[config.mk]
export PLATFORM = asap7
export DESIGN_NAME = pe_scheduler_flat
export DESIGN_NICKNAME = d
export VERILOG_FILES = /design/src/rtl/pe_scheduler_if.sv /design/src/rtl/pe_scheduler.sv /design/src/flat_wrapper.sv
export SDC_FILE = /design/constraint.sdc
export NUM_CORES = 1
export LEC_CHECK = 0
export ABC_AREA = 1
export BUFFER_PORTS_ARGS = -buffer_cell BUFx2_ASAP7_75t_R
export CORE_MARGIN = 1
export CORE_UTILIZATION = 51
export CORNER = WC
export DETAILED_ROUTE_END_ITERATION = 6
export PLACE_DENSITY = 0.72
export SLEW_MARGIN = 20
export SYNTH_ARGS = -nofsm -noshare
export SYNTH_HDL_FRONTEND = slang
export SYNTH_SLANG_ARGS = --single-unit
export TNS_END_PERCENT = 5
[constraint.sdc]
# times in ps, capacitances in fF
create_clock -name clk -period 1350 [get_ports clk]
set_clock_uncertainty 15 [all_clocks]
set_input_delay 67.5 -clock clk [delete_from_list [all_inputs] [get_ports clk]]
set_output_delay 67.5 -clock clk [all_outputs]
set_load 2 [all_outputs]
[src/rtl/pe_scheduler_if.sv]
`default_nettype none
// ============================================================================
//  Module   : pe_scheduler_if
//  Purpose  : Bundles the layer-controller handshake, per-channel counts and
//             the PE issue bus of the sparse-conv PE scheduler.
//  Modports : master - layer controller / PE side (drives start, counts,
//                      pe_ready; observes the issue bus and status)
//             slave  - the scheduler itself
//  Revision : 1.0  initial release
// ============================================================================
interface pe_scheduler_if #(
    parameter int LANES = 4,
    parameter int IDX_W = 16,
    parameter int CH_W  = 16
) ();
    // Layer controller -> scheduler
    logic              start;
    logic [CH_W-1:0]   num_channels;
    logic [IDX_W-1:0]  feature_valid_num;
    logic [IDX_W-1:0]  weight_valid_num;
    // PE -> scheduler
    logic              pe_ready;
    // Scheduler -> PE operand selection
    logic              pe_in_valid;
    logic [CH_W-1:0]   pe_channel;
    logic [IDX_W-1:0]  weight_idx;
    logic [IDX_W-1:0]  pixel_idx;
    logic [LANES-1:0]  lane_mask;
    logic              last_pair;
    // Scheduler -> layer controller
    logic              busy;
    logic              done;

    modport master (
        output start, num_channels, feature_valid_num, weight_valid_num, pe_ready,
        input  pe_in_valid, pe_channel, weight_idx, pixel_idx, lane_mask,
               last_pair, busy, done
    );

    modport slave (
        input  start, num_channels, feature_valid_num, weight_valid_num, pe_ready,
        output pe_in_valid, pe_channel, weight_idx, pixel_idx, lane_mask,
               last_pair, busy, done
    );
endinterface
`default_nettype wire

[src/rtl/pe_scheduler.sv]
`default_nettype none
// ============================================================================
//  Module   : pe_scheduler
//  Purpose  : Sequencer for the sparse-conv PE datapath. For every input
//             channel it walks all (nonzero weight, group of LANES nonzero
//             pixels) pairs, pixel loop inner / weight loop outer, and issues
//             them to the PE with a valid/ready handshake.
//  Ports    : clk  - rising-edge clock
//             rst  - synchronous reset, active low
//             bus  - pe_scheduler_if.slave:
//                    start/num_channels in, per-channel feature/weight counts
//                    in (sampled in LOAD), pe_ready in; pe_in_valid,
//                    pe_channel, weight_idx, pixel_idx, lane_mask, last_pair,
//                    busy, done out
//  Revision : 1.0  initial release
// ============================================================================
module pe_scheduler #(
    parameter int LANES = 4,
    parameter int IDX_W = 16,
    parameter int CH_W  = 16
) (
    input  wire logic           clk,
    input  wire logic           rst,
    pe_scheduler_if.slave       bus
);

    localparam logic [IDX_W:0] c_LANES = (IDX_W+1)'(LANES);

    typedef enum logic [1:0] {
        ST_IDLE = 2'd0,
        ST_LOAD = 2'd1,
        ST_RUN  = 2'd2,
        ST_DONE = 2'd3
    } state_t;

    // ------------------------------------------------------------------
    // Registers
    // ------------------------------------------------------------------
    state_t             r_state;
    logic [CH_W-1:0]    r_num_ch;
    logic [CH_W-1:0]    r_channel;
    logic [IDX_W-1:0]   r_f;
    logic [IDX_W-1:0]   r_w;
    logic [IDX_W-1:0]   r_weight_idx;
    logic [IDX_W-1:0]   r_pixel_idx;
    logic [LANES-1:0]   r_lane_mask;
    logic               r_pe_in_valid;
    logic               r_done;

    // ------------------------------------------------------------------
    // Next-state values
    // ------------------------------------------------------------------
    state_t             w_state_nxt;
    logic [CH_W-1:0]    w_num_ch_nxt;
    logic [CH_W-1:0]    w_channel_nxt;
    logic [IDX_W-1:0]   w_f_nxt;
    logic [IDX_W-1:0]   w_w_nxt;
    logic [IDX_W-1:0]   w_weight_idx_nxt;
    logic [IDX_W-1:0]   w_pixel_idx_nxt;
    logic               w_valid_nxt;
    logic               w_advance;
    logic [LANES-1:0]   w_lane_raw_nxt;
    logic [LANES-1:0]   w_lane_mask_nxt;

    // ------------------------------------------------------------------
    // Decodes from registers. One extra bit keeps pixel_idx+LANES and
    // index+1 from wrapping when F or W is at its maximum value.
    // ------------------------------------------------------------------
    logic [IDX_W:0]     w_pixel_sum;
    logic               w_pix_end;
    logic               w_w_last;
    logic               w_ch_last;
    logic               w_accept;

    assign w_pixel_sum = {1'b0, r_pixel_idx} + c_LANES;
    assign w_pix_end   = (w_pixel_sum >= {1'b0, r_f});
    assign w_w_last    = (({1'b0, r_weight_idx} + (IDX_W+1)'(1)) == {1'b0, r_w});
    assign w_ch_last   = (({1'b0, r_channel} + (CH_W+1)'(1)) == {1'b0, r_num_ch});
    assign w_accept    = r_pe_in_valid && bus.pe_ready;

    // ------------------------------------------------------------------
    // Next-state / datapath logic
    // ------------------------------------------------------------------
    always_comb begin
        w_state_nxt      = r_state;
        w_num_ch_nxt     = r_num_ch;
        w_channel_nxt    = r_channel;
        w_f_nxt          = r_f;
        w_w_nxt          = r_w;
        w_weight_idx_nxt = r_weight_idx;
        w_pixel_idx_nxt  = r_pixel_idx;
        w_valid_nxt      = 1'b0;
        w_advance        = 1'b0;

        case (r_state)
            ST_IDLE: begin
                if (bus.start) begin
                    w_num_ch_nxt  = bus.num_channels;
                    w_channel_nxt = '0;
                    w_state_nxt   = (bus.num_channels == '0) ? ST_DONE : ST_LOAD;
                end
            end

            ST_LOAD: begin
                w_f_nxt          = bus.feature_valid_num;
                w_w_nxt          = bus.weight_valid_num;
                w_weight_idx_nxt = '0;
                w_pixel_idx_nxt  = '0;
                if ((bus.feature_valid_num == '0) || (bus.weight_valid_num == '0)) begin
                    // Empty channel: nothing to issue, move straight on.
                    w_advance = 1'b1;
                end else begin
                    w_state_nxt = ST_RUN;
                    w_valid_nxt = 1'b1;
                end
            end

            ST_RUN: begin
                w_valid_nxt = 1'b1;
                if (w_accept) begin
                    if (w_pix_end) begin
                        w_pixel_idx_nxt  = '0;
                        w_weight_idx_nxt = r_weight_idx + IDX_W'(1);
                    end else begin
                        w_pixel_idx_nxt  = w_pixel_sum[IDX_W-1:0];
                    end
                    if (w_w_last && w_pix_end) begin
                        w_advance        = 1'b1;
                        w_valid_nxt      = 1'b0;
                        w_pixel_idx_nxt  = '0;
                        w_weight_idx_nxt = '0;
                    end
                end
            end

            ST_DONE: begin
                w_state_nxt = ST_IDLE;
            end

            default: begin
                w_state_nxt = ST_IDLE;
            end
        endcase

        // Channel advance, shared by the skip path in LOAD and the final
        // accepted pair in RUN.
        if (w_advance) begin
            if (w_ch_last) begin
                w_state_nxt = ST_DONE;
            end else begin
                w_channel_nxt = r_channel + CH_W'(1);
                w_state_nxt   = ST_LOAD;
            end
        end
    end

    // Lane i is live when its pixel lies below the channel's nonzero count.
    for (genvar gi = 0; gi < LANES; gi++) begin : g_lane
        assign w_lane_raw_nxt[gi] =
            (({1'b0, w_pixel_idx_nxt} + (IDX_W+1)'(gi)) < {1'b0, w_f_nxt});
    end

    assign w_lane_mask_nxt = w_valid_nxt ? w_lane_raw_nxt : '0;

    // ------------------------------------------------------------------
    // State and output registers
    // ------------------------------------------------------------------
    always_ff @(posedge clk) begin
        if (!rst) begin
            r_state       <= ST_IDLE;
            r_num_ch      <= '0;
            r_channel     <= '0;
            r_f           <= '0;
            r_w           <= '0;
            r_weight_idx  <= '0;
            r_pixel_idx   <= '0;
            r_lane_mask   <= '0;
            r_pe_in_valid <= 1'b0;
            r_done        <= 1'b0;
        end else begin
            r_state       <= w_state_nxt;
            r_num_ch      <= w_num_ch_nxt;
            r_channel     <= w_channel_nxt;
            r_f           <= w_f_nxt;
            r_w           <= w_w_nxt;
            r_weight_idx  <= w_weight_idx_nxt;
            r_pixel_idx   <= w_pixel_idx_nxt;
            r_lane_mask   <= w_lane_mask_nxt;
            r_pe_in_valid <= w_valid_nxt;
            // The done pulse is registered off the DONE state, so it shows
            // up two cycles after the last accepted pair (or after start for
            // an empty layer). A reset during DONE therefore suppresses it.
            r_done        <= (r_state == ST_DONE);
        end
    end

    // ------------------------------------------------------------------
    // Outputs
    // ------------------------------------------------------------------
    assign bus.pe_in_valid = r_pe_in_valid;
    assign bus.pe_channel  = r_channel;
    assign bus.weight_idx  = r_weight_idx;
    assign bus.pixel_idx   = r_pixel_idx;
    assign bus.lane_mask   = r_lane_mask;
    assign bus.last_pair   = r_pe_in_valid && w_w_last && w_pix_end;
    assign bus.busy        = (r_state == ST_LOAD) || (r_state == ST_RUN);
    assign bus.done        = r_done;

endmodule
`default_nettype wire

[src/flat_wrapper.sv]
// flat-port wrapper written by rule: the top's interface ports become plain ports
module pe_scheduler_flat 
#(
    parameter int LANES = 4,
    parameter int IDX_W = 16,
    parameter int CH_W  = 16
)
  (clk, rst, bus_start, bus_num_channels, bus_feature_valid_num, bus_weight_valid_num, bus_pe_ready, bus_pe_in_valid, bus_pe_channel, bus_weight_idx, bus_pixel_idx, bus_lane_mask, bus_last_pair, bus_busy, bus_done);
  pe_scheduler_if #(.LANES(LANES), .IDX_W(IDX_W), .CH_W(CH_W)) bus_i ();
  input  wire logic clk;
  input  wire logic rst;
  input wire logic [$bits(bus_i.start)-1:0] bus_start;
  input wire logic [$bits(bus_i.num_channels)-1:0] bus_num_channels;
  input wire logic [$bits(bus_i.feature_valid_num)-1:0] bus_feature_valid_num;
  input wire logic [$bits(bus_i.weight_valid_num)-1:0] bus_weight_valid_num;
  input wire logic [$bits(bus_i.pe_ready)-1:0] bus_pe_ready;
  output wire logic [$bits(bus_i.pe_in_valid)-1:0] bus_pe_in_valid;
  output wire logic [$bits(bus_i.pe_channel)-1:0] bus_pe_channel;
  output wire logic [$bits(bus_i.weight_idx)-1:0] bus_weight_idx;
  output wire logic [$bits(bus_i.pixel_idx)-1:0] bus_pixel_idx;
  output wire logic [$bits(bus_i.lane_mask)-1:0] bus_lane_mask;
  output wire logic [$bits(bus_i.last_pair)-1:0] bus_last_pair;
  output wire logic [$bits(bus_i.busy)-1:0] bus_busy;
  output wire logic [$bits(bus_i.done)-1:0] bus_done;
  assign bus_i.start = bus_start;
  assign bus_i.num_channels = bus_num_channels;
  assign bus_i.feature_valid_num = bus_feature_valid_num;
  assign bus_i.weight_valid_num = bus_weight_valid_num;
  assign bus_i.pe_ready = bus_pe_ready;
  assign bus_pe_in_valid = bus_i.pe_in_valid;
  assign bus_pe_channel = bus_i.pe_channel;
  assign bus_weight_idx = bus_i.weight_idx;
  assign bus_pixel_idx = bus_i.pixel_idx;
  assign bus_lane_mask = bus_i.lane_mask;
  assign bus_last_pair = bus_i.last_pair;
  assign bus_busy = bus_i.busy;
  assign bus_done = bus_i.done;
  pe_scheduler #(.LANES(LANES), .IDX_W(IDX_W), .CH_W(CH_W)) u_core (.clk(clk), .rst(rst), .bus(bus_i));
endmodule
==> flow_metrics.env, run 1 <==
export IMPL_status="finished, final reports clean"
export IMPL_wl_m4_microns=278
export IMPL_clk_latency_ps=104
export IMPL_numCtsBuffers=9
export IMPL_finalCriticalPeriod_ps=1208
export IMPL_critPathSlowestCell="DFFHQNx1"
export IMPL_setup_viol=0
export IMPL_slew_headroom_pct=27.62
export IMPL_rsz0062_at_grt="false"
export IMPL_routed_top_layer="M5"
export IMPL_cap_violations=0
export IMPL_p_int_w=0.0001254
export IMPL_grt_pass1_vias=10420
export IMPL_placementRows=64
export IMPL_fp_dieW_microns=19.41
export IMPL_peakVddDrop_mv=0.5956
export IMPL_cts_tree="done"
export IMPL_cts_resized=0
export IMPL_fmax_mhz=828.0
export IMPL_port_buffers=107
export IMPL_power_w=0.0002074
export IMPL_hold_viol=0
export IMPL_ys_seq_area_share_pct=19.62
export IMPL_cpPeakStageDelay_ps=125
export IMPL_diodes=0
export IMPL_h_tree_depth=3
export IMPL_die_area_sq_um=376.7
export IMPL_dr_wl_m3_microns=1645
export IMPL_path_clk_slew_ps=49
export IMPL_netlist_cell_type_count=37
export IMPL_ctsRootBufferMaster="BUFx4"
export IMPL_finalNetCount=1523
export IMPL_grt_pass1_wl_microns=5135
export IMPL_drt_initial_drc_count=239
export IMPL_critPathRequiredTime_ps=1419
export IMPL_gp_congestion=0.6068
export IMPL_fp_dieH_microns=19.41
export IMPL_critPathArrivalTime_ps=1277
export IMPL_pwr_share_comb_pct=39.8
export IMPL_core_area_sq_um=299.5
export IMPL_vias_per_cell=7.026
export IMPL_wl_per_cell_microns=2.022
export IMPL_path_class="reg -> reg"
export IMPL_drive_above_1_share_pct=30.15
export IMPL_cts_sinks=104
export IMPL_crit_path_frequent_cell="NAND2x1"
export IMPL_drtPass1Iterations=4
export IMPL_syn_avg_cell_area_sq_um=0.1099
export IMPL_start_util_pct=51.61
export IMPL_wl_m2_microns=1259
export IMPL_clock_path_buffers=2
export IMPL_synth_seq_cells=104
export IMPL_fin_crit_sh_pct=89.46
export IMPL_setup_tns_ps=0
export IMPL_drt_antenna_violating_nets=0
export IMPL_crit_fanout=12
export IMPL_area_growth_pct=6.414
export IMPL_switchingPower_w=0.00007979
export IMPL_gr_total_overflow=0
export IMPL_p_leak_nw=2173
export IMPL_path_cells="NOR2x2, NAND2x2, NOR2x2, NAND3x2, NOR2x2, OAI21x1, NAND2x1, NOR2x2, NAND2x1, OAI21x1, NOR2x2, OAI21x1, OAI21x1, INVx1, NOR2x1, NAND2x1, NAND2x1, NAND3x1, NAND2x1, NAND2x1, NOR3x1, NAND2x1, AOI21x1, NOR2x1"
export IMPL_power_share_clock_pct=19.8
export IMPL_syn_cell_area_sq_um=154.6
export IMPL_worstMarginPinSlew_ps=231.6
export IMPL_syn_inst=1407
export IMPL_dp_hpwl_microns=2656
export IMPL_slew_violations=0
export IMPL_grt_max_degree=50
export IMPL_io_pins=108
export IMPL_pwr_share_seq_pct=40.5
export IMPL_wl_microns=3243
export IMPL_hold_class="in -> reg"
export IMPL_grtUsageTotal_pct=10.46
export IMPL_power_density_mw_per_mm2=1261
export IMPL_syn_num_nets=1459
export IMPL_crit_path_start_kind="register"
export IMPL_dr_total_vias=11270
export IMPL_synth_warnings=1
export IMPL_drcViolationCount=0
export IMPL_swShare_pct=38.48
export IMPL_end_kind="register"
-- cells in the final DEF, fill, tap and decap left out, drive strengths merged --
cell type / n
INV: 240
AND3: 17
XOR2: 68
NOR2: 195
BUF: 145
CKINVDC: 2
DFFHQN: 104
AOI21: 87
OA211: 33
AOI221: 2
NAND2: 167
OA21: 51
AND4: 4
OR4: 10
OAI22: 11
AO32: 2
NAND3: 45
AOI211: 4
AO22: 8
AO221: 1
AND5: 3
OAI21: 86
AND2: 85
OR2: 3
OR3: 25
AO21: 38
XNOR2: 9
MAJ: 7
NOR3: 16
AOI22: 2
OR5: 6
-- state kept, by name, indices dropped and copies added (netlist names) --
| register | flops |
|---|---|
| u_core.bus.pe_channel | 16 |
| u_core.bus.pixel_idx | 16 |
| u_core.bus.weight_idx | 16 |
| u_core.r_f | 16 |
| u_core.r_num_ch | 16 |
| u_core.r_w | 16 |
| u_core.bus.lane_mask | 4 |
| u_core.r_state | 2 |
| u_core.bus.done | 1 |
| u_core.bus.pe_in_valid | 1 |
-- final timing paths --
kind                                             to                              startpoint  slack (ps)  depth (start not counted)
max              u_core.bus.lane_mask[2]$_SDFF_PN0_      u_core.bus.pixel_idx[2]$_SDFF_PN0_         142                         24
min                     u_core.r_w[14]$_SDFFE_PN0P_                bus_weight_valid_num[14]           9                          3
min reg2reg  u_core.bus.weight_idx[10]$_SDFFE_PN0P_  u_core.bus.weight_idx[10]$_SDFFE_PN0P_          89                          2
max reg2reg      u_core.bus.lane_mask[2]$_SDFF_PN0_      u_core.bus.pixel_idx[2]$_SDFF_PN0_         142                         24
-- per-stage QoR --
stage	setup WS [ps]	instances	hold WS (ps)	utilization [%]	area, sq um
3_5_place_dp	158.6	1566	88.77	53.59	160.5
3_3_place_gp	174.1	1566	88.56	53.59	160.5
5_1_grt	93.73	1604	1.448	54.92	164.5
6_report	142.3	1604	8.953	54.92	164.5
4_1_cts	152.1	1599	1.665	54.70	163.8
2_1_floorplan	337.5	1407	69.64	-	154.6
-- area by class of cell --
class / instances / area, sq um
clock inverters: 6 / 1.079
clock buffers: 10 / 0.9914
fillers: 1672 / 135.0
well taps: 128 / 3.732
inverters: 236 / 10.44
repair buffers: 135 / 10.15
flip-flops and latches: 104 / 30.33
multi-input cells: 985 / 107.8
-- worst max-delay path: cells and delay by family (launching register included) --
kind / cells / cell delay, ps
buf+inv: 1 / 85
flops: 1 / 125
compound gates: 5 / 245
simple gates: 18 / 705
-- layer usage --
layer	vias to the layer above	track usage, %
M1	4584	-
M3	540	22.28
M5	0	1.744
M6	0	0
M4	67	2.418
M2	6079	23.86
M7	-	0
-- power by group through the flow --
stage | clock [W] | combinational, W | sequential (W)
floorplan | 0 | 0.0000750 | 0.0000861
global placement | 0 | 0.0000809 | 0.0000870
detailed placement | 0 | 0.0000816 | 0.0000871
CTS | 0.0000416 | 0.0000824 | 0.0000839
global route | 0.0000436 | 0.0000866 | 0.0000843
finish | 0.0000410 | 0.0000824 | 0.0000839
-- Yosys cell counts --
cell	number	area, sq um
AND3x1	17	1.487
AND4x1	4	0.4082
BUFx2	79	5.759
INVx1	230	10.06
AOI22x1	2	0.2916
OR3x1	25	2.187
XOR2x1	4	0.6998
NAND2x1	153	13.38
NOR2x2	16	2.333
NOR3x1	16	2.566
OR2x2	3	0.2624
INVx2	6	0.3499
NOR2x1	179	15.66
OR4x1	10	1.021
NAND3x2	3	0.8748
AO21x1	38	3.324
AO221x1	1	0.1458
NAND2x2	14	2.041
BUFx6f	1	0.1458
OA21x2	51	5.205
AND5x1	3	0.3499
OAI22x1	11	1.604
MAJx2	7	0.9185
NAND3x1	42	6.736
XNOR2x2	9	1.443
OAI21x1	86	10.03
AND2x2	85	7.436
AO32x1	2	0.2333
XOR2x2	64	10.26
AOI221x1	2	0.4082
AO22x1	8	1.050
OA211x2	33	3.849
AOI21x1	87	10.15
BUFx3	2	0.1750
AOI211x1	4	0.6998
DFFHQNx1	104	30.33
OR5x1	6	0.6998
-- what timing repair did --
action,4_1_cts,5_1_grt
hold buffers,17,1
endpoints found under the hold margin,17,1
setup buffers,0,0
-- kinds of logic after synthesis --
family / share of synthesized area (%)
simple gates: 37.16
compound gates: 23.93
buf+inv: 10.67
flops: 19.62
xor+xnor: 8.027
fa+ha+maj: 0.5942
No activity file was read; power rests on OpenSTA's default activity.
==> run 2, diff against run 1 <==
==> constraint.sdc (replaced) <==
# times in ps, capacitances in fF
create_clock -name clk -period 1145 [get_ports clk]
set_clock_uncertainty 15 [all_clocks]
set_input_delay 57.25 -clock clk [delete_from_list [all_inputs] [get_ports clk]]
set_output_delay 57.25 -clock clk [all_outputs]
set_load 2 [all_outputs]
==> run 2 against run 1 <==
Against the previous run: wire length up 1.4%; global-route usage up 0.11 points; utilization up 0.46 points; clock power up 19%; flip-flop and latch count unchanged; count of clock-buffer cells in the layout unchanged; sequential power up 17%; sequential share of layout area down 0.15 points; largest cell class unchanged; highest routed layer unchanged.
==> flow_metrics.env, run 2 (same netlist as run 1, synthesis figures left out) <==
export IMPL_vias_per_cell=7.059
export IMPL_setup_worst_path_start="u_core.bus.pixel_idx[10]$_SDFF_PN0_"
export IMPL_setup_tns_ps=0
export IMPL_fin_crit_sh_pct=96.41
export IMPL_drt_initial_drc_count=221
export IMPL_drcViolationCount=0
export IMPL_hold_viol=0
export IMPL_rsz0062_at_grt="false"
export IMPL_instances_no_fill=1620
export IMPL_switchingPower_w=0.00009473
export IMPL_crit_fanout=9
export IMPL_slew_headroom_pct=28.51
export IMPL_fp_dieH_microns=19.41
export IMPL_final_common_cell="INVx1"
export IMPL_wl_per_cell_microns=2.031
export IMPL_pwr_share_seq_pct=40.1
export IMPL_swShare_pct=38.65
export IMPL_port_buffers=107
export IMPL_grtUsageTotal_pct=10.56
export IMPL_drt_antenna_violating_nets=0
export IMPL_finalNetCount=1539
export IMPL_grt_pass1_wl_microns=5203
export IMPL_start_util_pct=51.61
export IMPL_area_growth_pct=7.310
export IMPL_dp_hpwl_microns=2706
export IMPL_multi_input_area_sq_um=107.9
export IMPL_die_area_sq_um=376.7
export IMPL_critPathRequiredTime_ps=1213
export IMPL_setup_viol=0
export IMPL_placementRows=64
export IMPL_io_pins=108
export IMPL_worstMarginPinSlew_ps=228.8
export IMPL_core_area_sq_um=299.5
export IMPL_timing_rr_start="u_core.bus.pixel_idx[10]$_SDFF_PN0_"
export IMPL_fp_dieW_microns=19.41
export IMPL_fin_util_pct=55.38
export IMPL_layout_common_cells="228 x INVx1, 178 x NOR2x1, 152 x NAND2x1"
export IMPL_crit_path_start_kind="register"
export IMPL_ctsRootBufferMaster="BUFx4"
export IMPL_critPathArrivalTime_ps=1172
export IMPL_clock_path_buffers=2
export IMPL_wl_microns=3290
export IMPL_drtPass1Iterations=4
export IMPL_peakVddDrop_mv=0.8118
export IMPL_gr_total_overflow=0
export IMPL_whs_ps=4.854
export IMPL_slew_violations=0
export IMPL_end_kind="register"
export IMPL_diodes=0
export IMPL_hold_class="in -> reg"
export IMPL_path_clk_slew_ps=49
export IMPL_numCtsBuffers=9
export IMPL_grt_pass1_vias=10570
export IMPL_finalCriticalPeriod_ps=1104
export IMPL_path_class="reg -> reg"
export IMPL_cap_violations=0
export IMPL_cts_sinks=104
export IMPL_regArea_sq_um=30.33
export IMPL_gp_congestion=0.6151
export IMPL_status="finished, final reports clean"
export IMPL_place_inst=1578
export IMPL_drive_above_1_share_pct=31.03
export IMPL_fmax_mhz=905.9
export IMPL_grt_max_degree=48
export IMPL_power_density_mw_per_mm2=1477
export IMPL_h_tree_depth=3
export IMPL_power_share_clock_pct=19.9
export IMPL_cts_tree="done"
export IMPL_pwr_share_comb_pct=39.9
export IMPL_p_int_w=0.0001481
export IMPL_worstHoldStart="bus_feature_valid_num[0]"
export IMPL_dr_total_vias=11440
export IMPL_p_leak_nw=2198
export IMPL_clk_latency_ps=105
export IMPL_fillers=1674
[run 2: final cells by class]
type,instances,area share [%]
Multi-Input combinational cell,985,65.04
Inverter,236,6.293
Tap cell,128,2.250
Timing Repair Buffer,151,6.724
Sequential cell,104,18.28
Clock buffer,10,0.5977
Clock inverter,6,0.8086
[run 2: path summary, 6_finish.rpt]
check	end	slack, ps	cells after the start
setup reg to reg	u_core.bus.lane_mask[1]$_SDFF_PN0_	41	27
hold / removal	u_core.r_f[0]$_SDFF_PN0_	5	4
setup / recovery	u_core.bus.lane_mask[1]$_SDFF_PN0_	41	27
hold reg to reg	u_core.bus.done$_SDFF_PN0_	74	2
[run 2: stage by stage]
step | area (sq um) | power (W) | setup WS (ps)
after detailed placement | 161.4 | 0.0001986 | 10.82
after global routing | 165.9 | 0.0002533 | 1.191
after global placement | 161.4 | 0.0001978 | 34.44
after CTS | 165.2 | 0.0002455 | 7.358
final | 165.9 | 0.0002451 | 41.11
after floorplan | 154.6 | 0.0001896 | 132.5
[run 2: what timing repair did]
item	in CTS	in global routing
hold buffers	20	0
resized for setup	0	2
setup buffers	0	6
setup endpoints to repair	0	3
endpoints found under the hold margin	17	0
[run 2: critical path, stage by stage (launching register included)]
cell	delay, ps
DFFHQNx1	125
NOR2x2	44
NAND2x1	39
NOR2x1	50
NAND2x2	38
INVx2	26
AOI21x1	27
OAI21x1	27
NAND2x1	34
NOR2x2	28
NAND2x1	28
OAI21x1	30
NOR2x2	50
OAI21x1	33
BUFx6f	42
AOI21x1	57
NAND2x2	53
NOR2x2	66
NAND2x2	47
NOR2x2	28
INVx2	19
NAND2x1	28
NOR2x1	22
OAI21x1	30
NOR2x2	24
NAND3x1	22
OAI21x1	24
NOR2x2	15
[run 2: layer usage]
layer | routed length (microns) | vias up | share of wire [%] | global-route usage [%]
M1 | - | 4613 | - | -
M2 | 1252 | 6177 | 38 | 23.74
M3 | 1672 | 583 | 51 | 22.60
M4 | 307 | 63 | 9.3 | 2.746
M5 | 58 | 0 | 1.8 | 1.734
M6 | 0 | 0 | 0 | 0
M7 | 0 | - | 0 | 0
[run 2: power by group through the flow]
stage                logic, W  clock network (W)  registers [W]
global route         0.000103          0.0000518      0.0000988
floorplan           0.0000882                  0       0.000101
detailed placement  0.0000965                  0       0.000102
finish              0.0000979          0.0000489      0.0000983
global placement    0.0000958                  0       0.000102
CTS                 0.0000976          0.0000496      0.0000983
==> run 3, diff against run 2 <==
--- a/config.mk
+++ b/config.mk
@@ -7,6 +7,7 @@
 export LEC_CHECK = 0
 export ABC_AREA = 1
 export BUFFER_PORTS_ARGS = -buffer_cell BUFx2_ASAP7_75t_R
+export CORE_ASPECT_RATIO = 1.1
 export CORE_MARGIN = 1
 export CORE_UTILIZATION = 51
 export CORNER = WC
==> run 3 against run 2 <==
Against the previous run: utilization rose by 0.87 points; die area hardly changed; clock power up 15%; flip-flop and latch count is the same; via count increased by 0.73%; register-to-register slack is essentially flat; cell count rose by 1.2%; final area up 1.4%; largest cell class unchanged.
==> flow_metrics.env, run 3 (same netlist as run 1, synthesis figures left out) <==
export IMPL_numCtsBuffers=9
export IMPL_start_util_pct=51.71
export IMPL_grt_max_degree=47
export IMPL_p_leak_nw=2212
export IMPL_finalNetCount=1553
export IMPL_cts_sinks=104
export IMPL_critPathRequiredTime_ps=1216
export IMPL_finalCriticalPeriod_ps=1103
export IMPL_dr_total_vias=11520
export IMPL_wl_microns=3324
export IMPL_slew_headroom_pct=27.73
export IMPL_cap_violations=0
export IMPL_die_area_sq_um=376.8
export IMPL_power_density_mw_per_mm2=1510
export IMPL_swShare_pct=39.73
export IMPL_setup_viol=0
export IMPL_dp_hpwl_microns=2723
export IMPL_setup_tns_ps=0
export IMPL_layout_common_cells="227 x INVx1, 177 x NOR2x1, 165 x BUFx2"
export IMPL_io_pins=108
export IMPL_switchingPower_w=0.0001009
export IMPL_worstMarginPinSlew_ps=231.3
export IMPL_diodes=0
export IMPL_h_tree_depth=3
export IMPL_final_common_cell="INVx1"
export IMPL_status="finished, final reports clean"
export IMPL_drt_initial_drc_count=194
export IMPL_grtUsageTotal_pct=10.81
export IMPL_end_kind="register"
export IMPL_core_area_sq_um=298.9
export IMPL_slew_violations=0
export IMPL_grt_pass1_vias=10870
export IMPL_fp_dieH_microns=20.26
export IMPL_fmax_mhz=906.9
export IMPL_vias_per_cell=7.024
export IMPL_gr_total_overflow=0
export IMPL_pwr_share_seq_pct=38.8
export IMPL_drcViolationCount=0
export IMPL_hold_class="in -> reg"
export IMPL_fin_crit_sh_pct=96.30
export IMPL_placementRows=67
export IMPL_fin_util_pct=56.25
export IMPL_gp_congestion=0.5906
export IMPL_rsz0062_at_grt="true"
export IMPL_clock_path_buffers=2
export IMPL_pwr_share_comb_pct=39.0
export IMPL_crit_path_start_kind="register"
export IMPL_ctsRootBufferMaster="BUFx4"
export IMPL_power_share_clock_pct=22.2
export IMPL_wl_per_cell_microns=2.027
export IMPL_path_clk_slew_ps=59
export IMPL_drt_antenna_violating_nets=0
export IMPL_drive_above_1_share_pct=31.81
export IMPL_clk_latency_ps=108
export IMPL_path_class="reg -> reg"
export IMPL_fp_dieW_microns=18.60
export IMPL_grt_pass1_wl_microns=5277
export IMPL_critPathArrivalTime_ps=1173
export IMPL_area_growth_pct=8.781
export IMPL_peakVddDrop_mv=0.8433
export IMPL_hold_viol=0
export IMPL_drtPass1Iterations=4
export IMPL_port_buffers=107
export IMPL_p_int_w=0.0001508
export IMPL_cts_tree="done"
export IMPL_crit_fanout=9
## run 3: changes by cell type in the layout (fill, tap and decap cells not counted), sizes merged
cell,before,now
BUF,161,174
INV,239,236
CKINVDC,3,7
## run 3: path summary, 6_finish.rpt
path                            depth (start not counted)                                endpoint  slack (ps)                                    from
worst min register to register                          2  u_core.bus.weight_idx[10]$_SDFFE_PN0P_          88  u_core.bus.weight_idx[10]$_SDFFE_PN0P_
worst max register to register                         24      u_core.bus.lane_mask[2]$_SDFF_PN0_          42      u_core.bus.pixel_idx[3]$_SDFF_PN0_
worst max-delay path                                   24      u_core.bus.lane_mask[2]$_SDFF_PN0_          42      u_core.bus.pixel_idx[3]$_SDFF_PN0_
worst min-delay path                                    4                u_core.r_f[1]$_SDFF_PN0_           3                bus_feature_valid_num[1]
## run 3: repair_timing
item	CTS	global route
gates resized for setup	0	4
setup endpoints to repair	0	3
hold endpoints to repair	18	5
setup buffers	0	4
hold buffers	27	5
## run 3: power groups by stage
stage	sequential, W	clock [W]	combinational (W)
final	0.0000985	0.0000564	0.0000990
after global routing	0.0000990	0.0000589	0.000104
after CTS	0.0000986	0.0000569	0.0000988
after detailed placement	0.000102	0	0.0000974
after global placement	0.000102	0	0.0000966
after floorplan	0.000101	0	0.0000882
## run 3: area by class of cell
cell class	instances	area (sq um)
sequential	104	30.33
multi-input combinational	985	108.0
timing repair buffer	165	12.03
tap	134	3.907
clock buffer	9	0.9185
inverter	236	10.45
fill	1622	130.8
clock inverter	7	2.566
## run 3: worst max-delay path, cell delays in order (launching register included)
cell	delay [ps]
DFFHQNx1	119
NOR2x2	42
NAND2x2	46
NOR2x2	52
AOI21x1	46
NOR2x2	32
XOR2x1	42
NAND2x1	32
NOR2x2	24
NAND2x1	29
OAI21x1	30
NOR2x2	23
OAI21x1	42
OAI21x1	102
NAND2x1	73
NOR2x2	48
NAND2x2	41
OAI21x1	35
NAND2x1	31
XOR2x1	44
NAND2x1	32
NOR2x1	31
NAND2x1	26
OAI21x1	18
NOR2x1	16
## run 3: through the flow
| step | hold WS [ps] | instances | worst slack, ps | total power [W] | instance area [sq um] |
|---|---|---|---|---|---|
| after global placement | 86.96 | 1588 | 49.71 | 0.0001988 | 161.9 |
| after global routing | -0.03984 | 1640 | -1.110 | 0.0002618 | 168.2 |
| final | 3.222 | 1640 | 42.37 | 0.0002538 | 168.2 |
| after floorplan | 59.39 | 1407 | 132.5 | 0.0001896 | 154.6 |
| after CTS | 0.6765 | 1631 | 19.63 | 0.0002544 | 167.3 |
| after detailed placement | 87.01 | 1588 | 26.00 | 0.0001997 | 161.9 |
## run 3: routing by layer
layer / routed length (microns) / up-vias / track usage [%]
M7: 0 / - / 0
M6: 0 / 0 / 0
M5: 47 / 0 / 1.402
M4: 309 / 57 / 2.847
M3: 1770 / 515 / 24.36
M2: 1198 / 6304 / 23.21
M1: - / 4643 / -
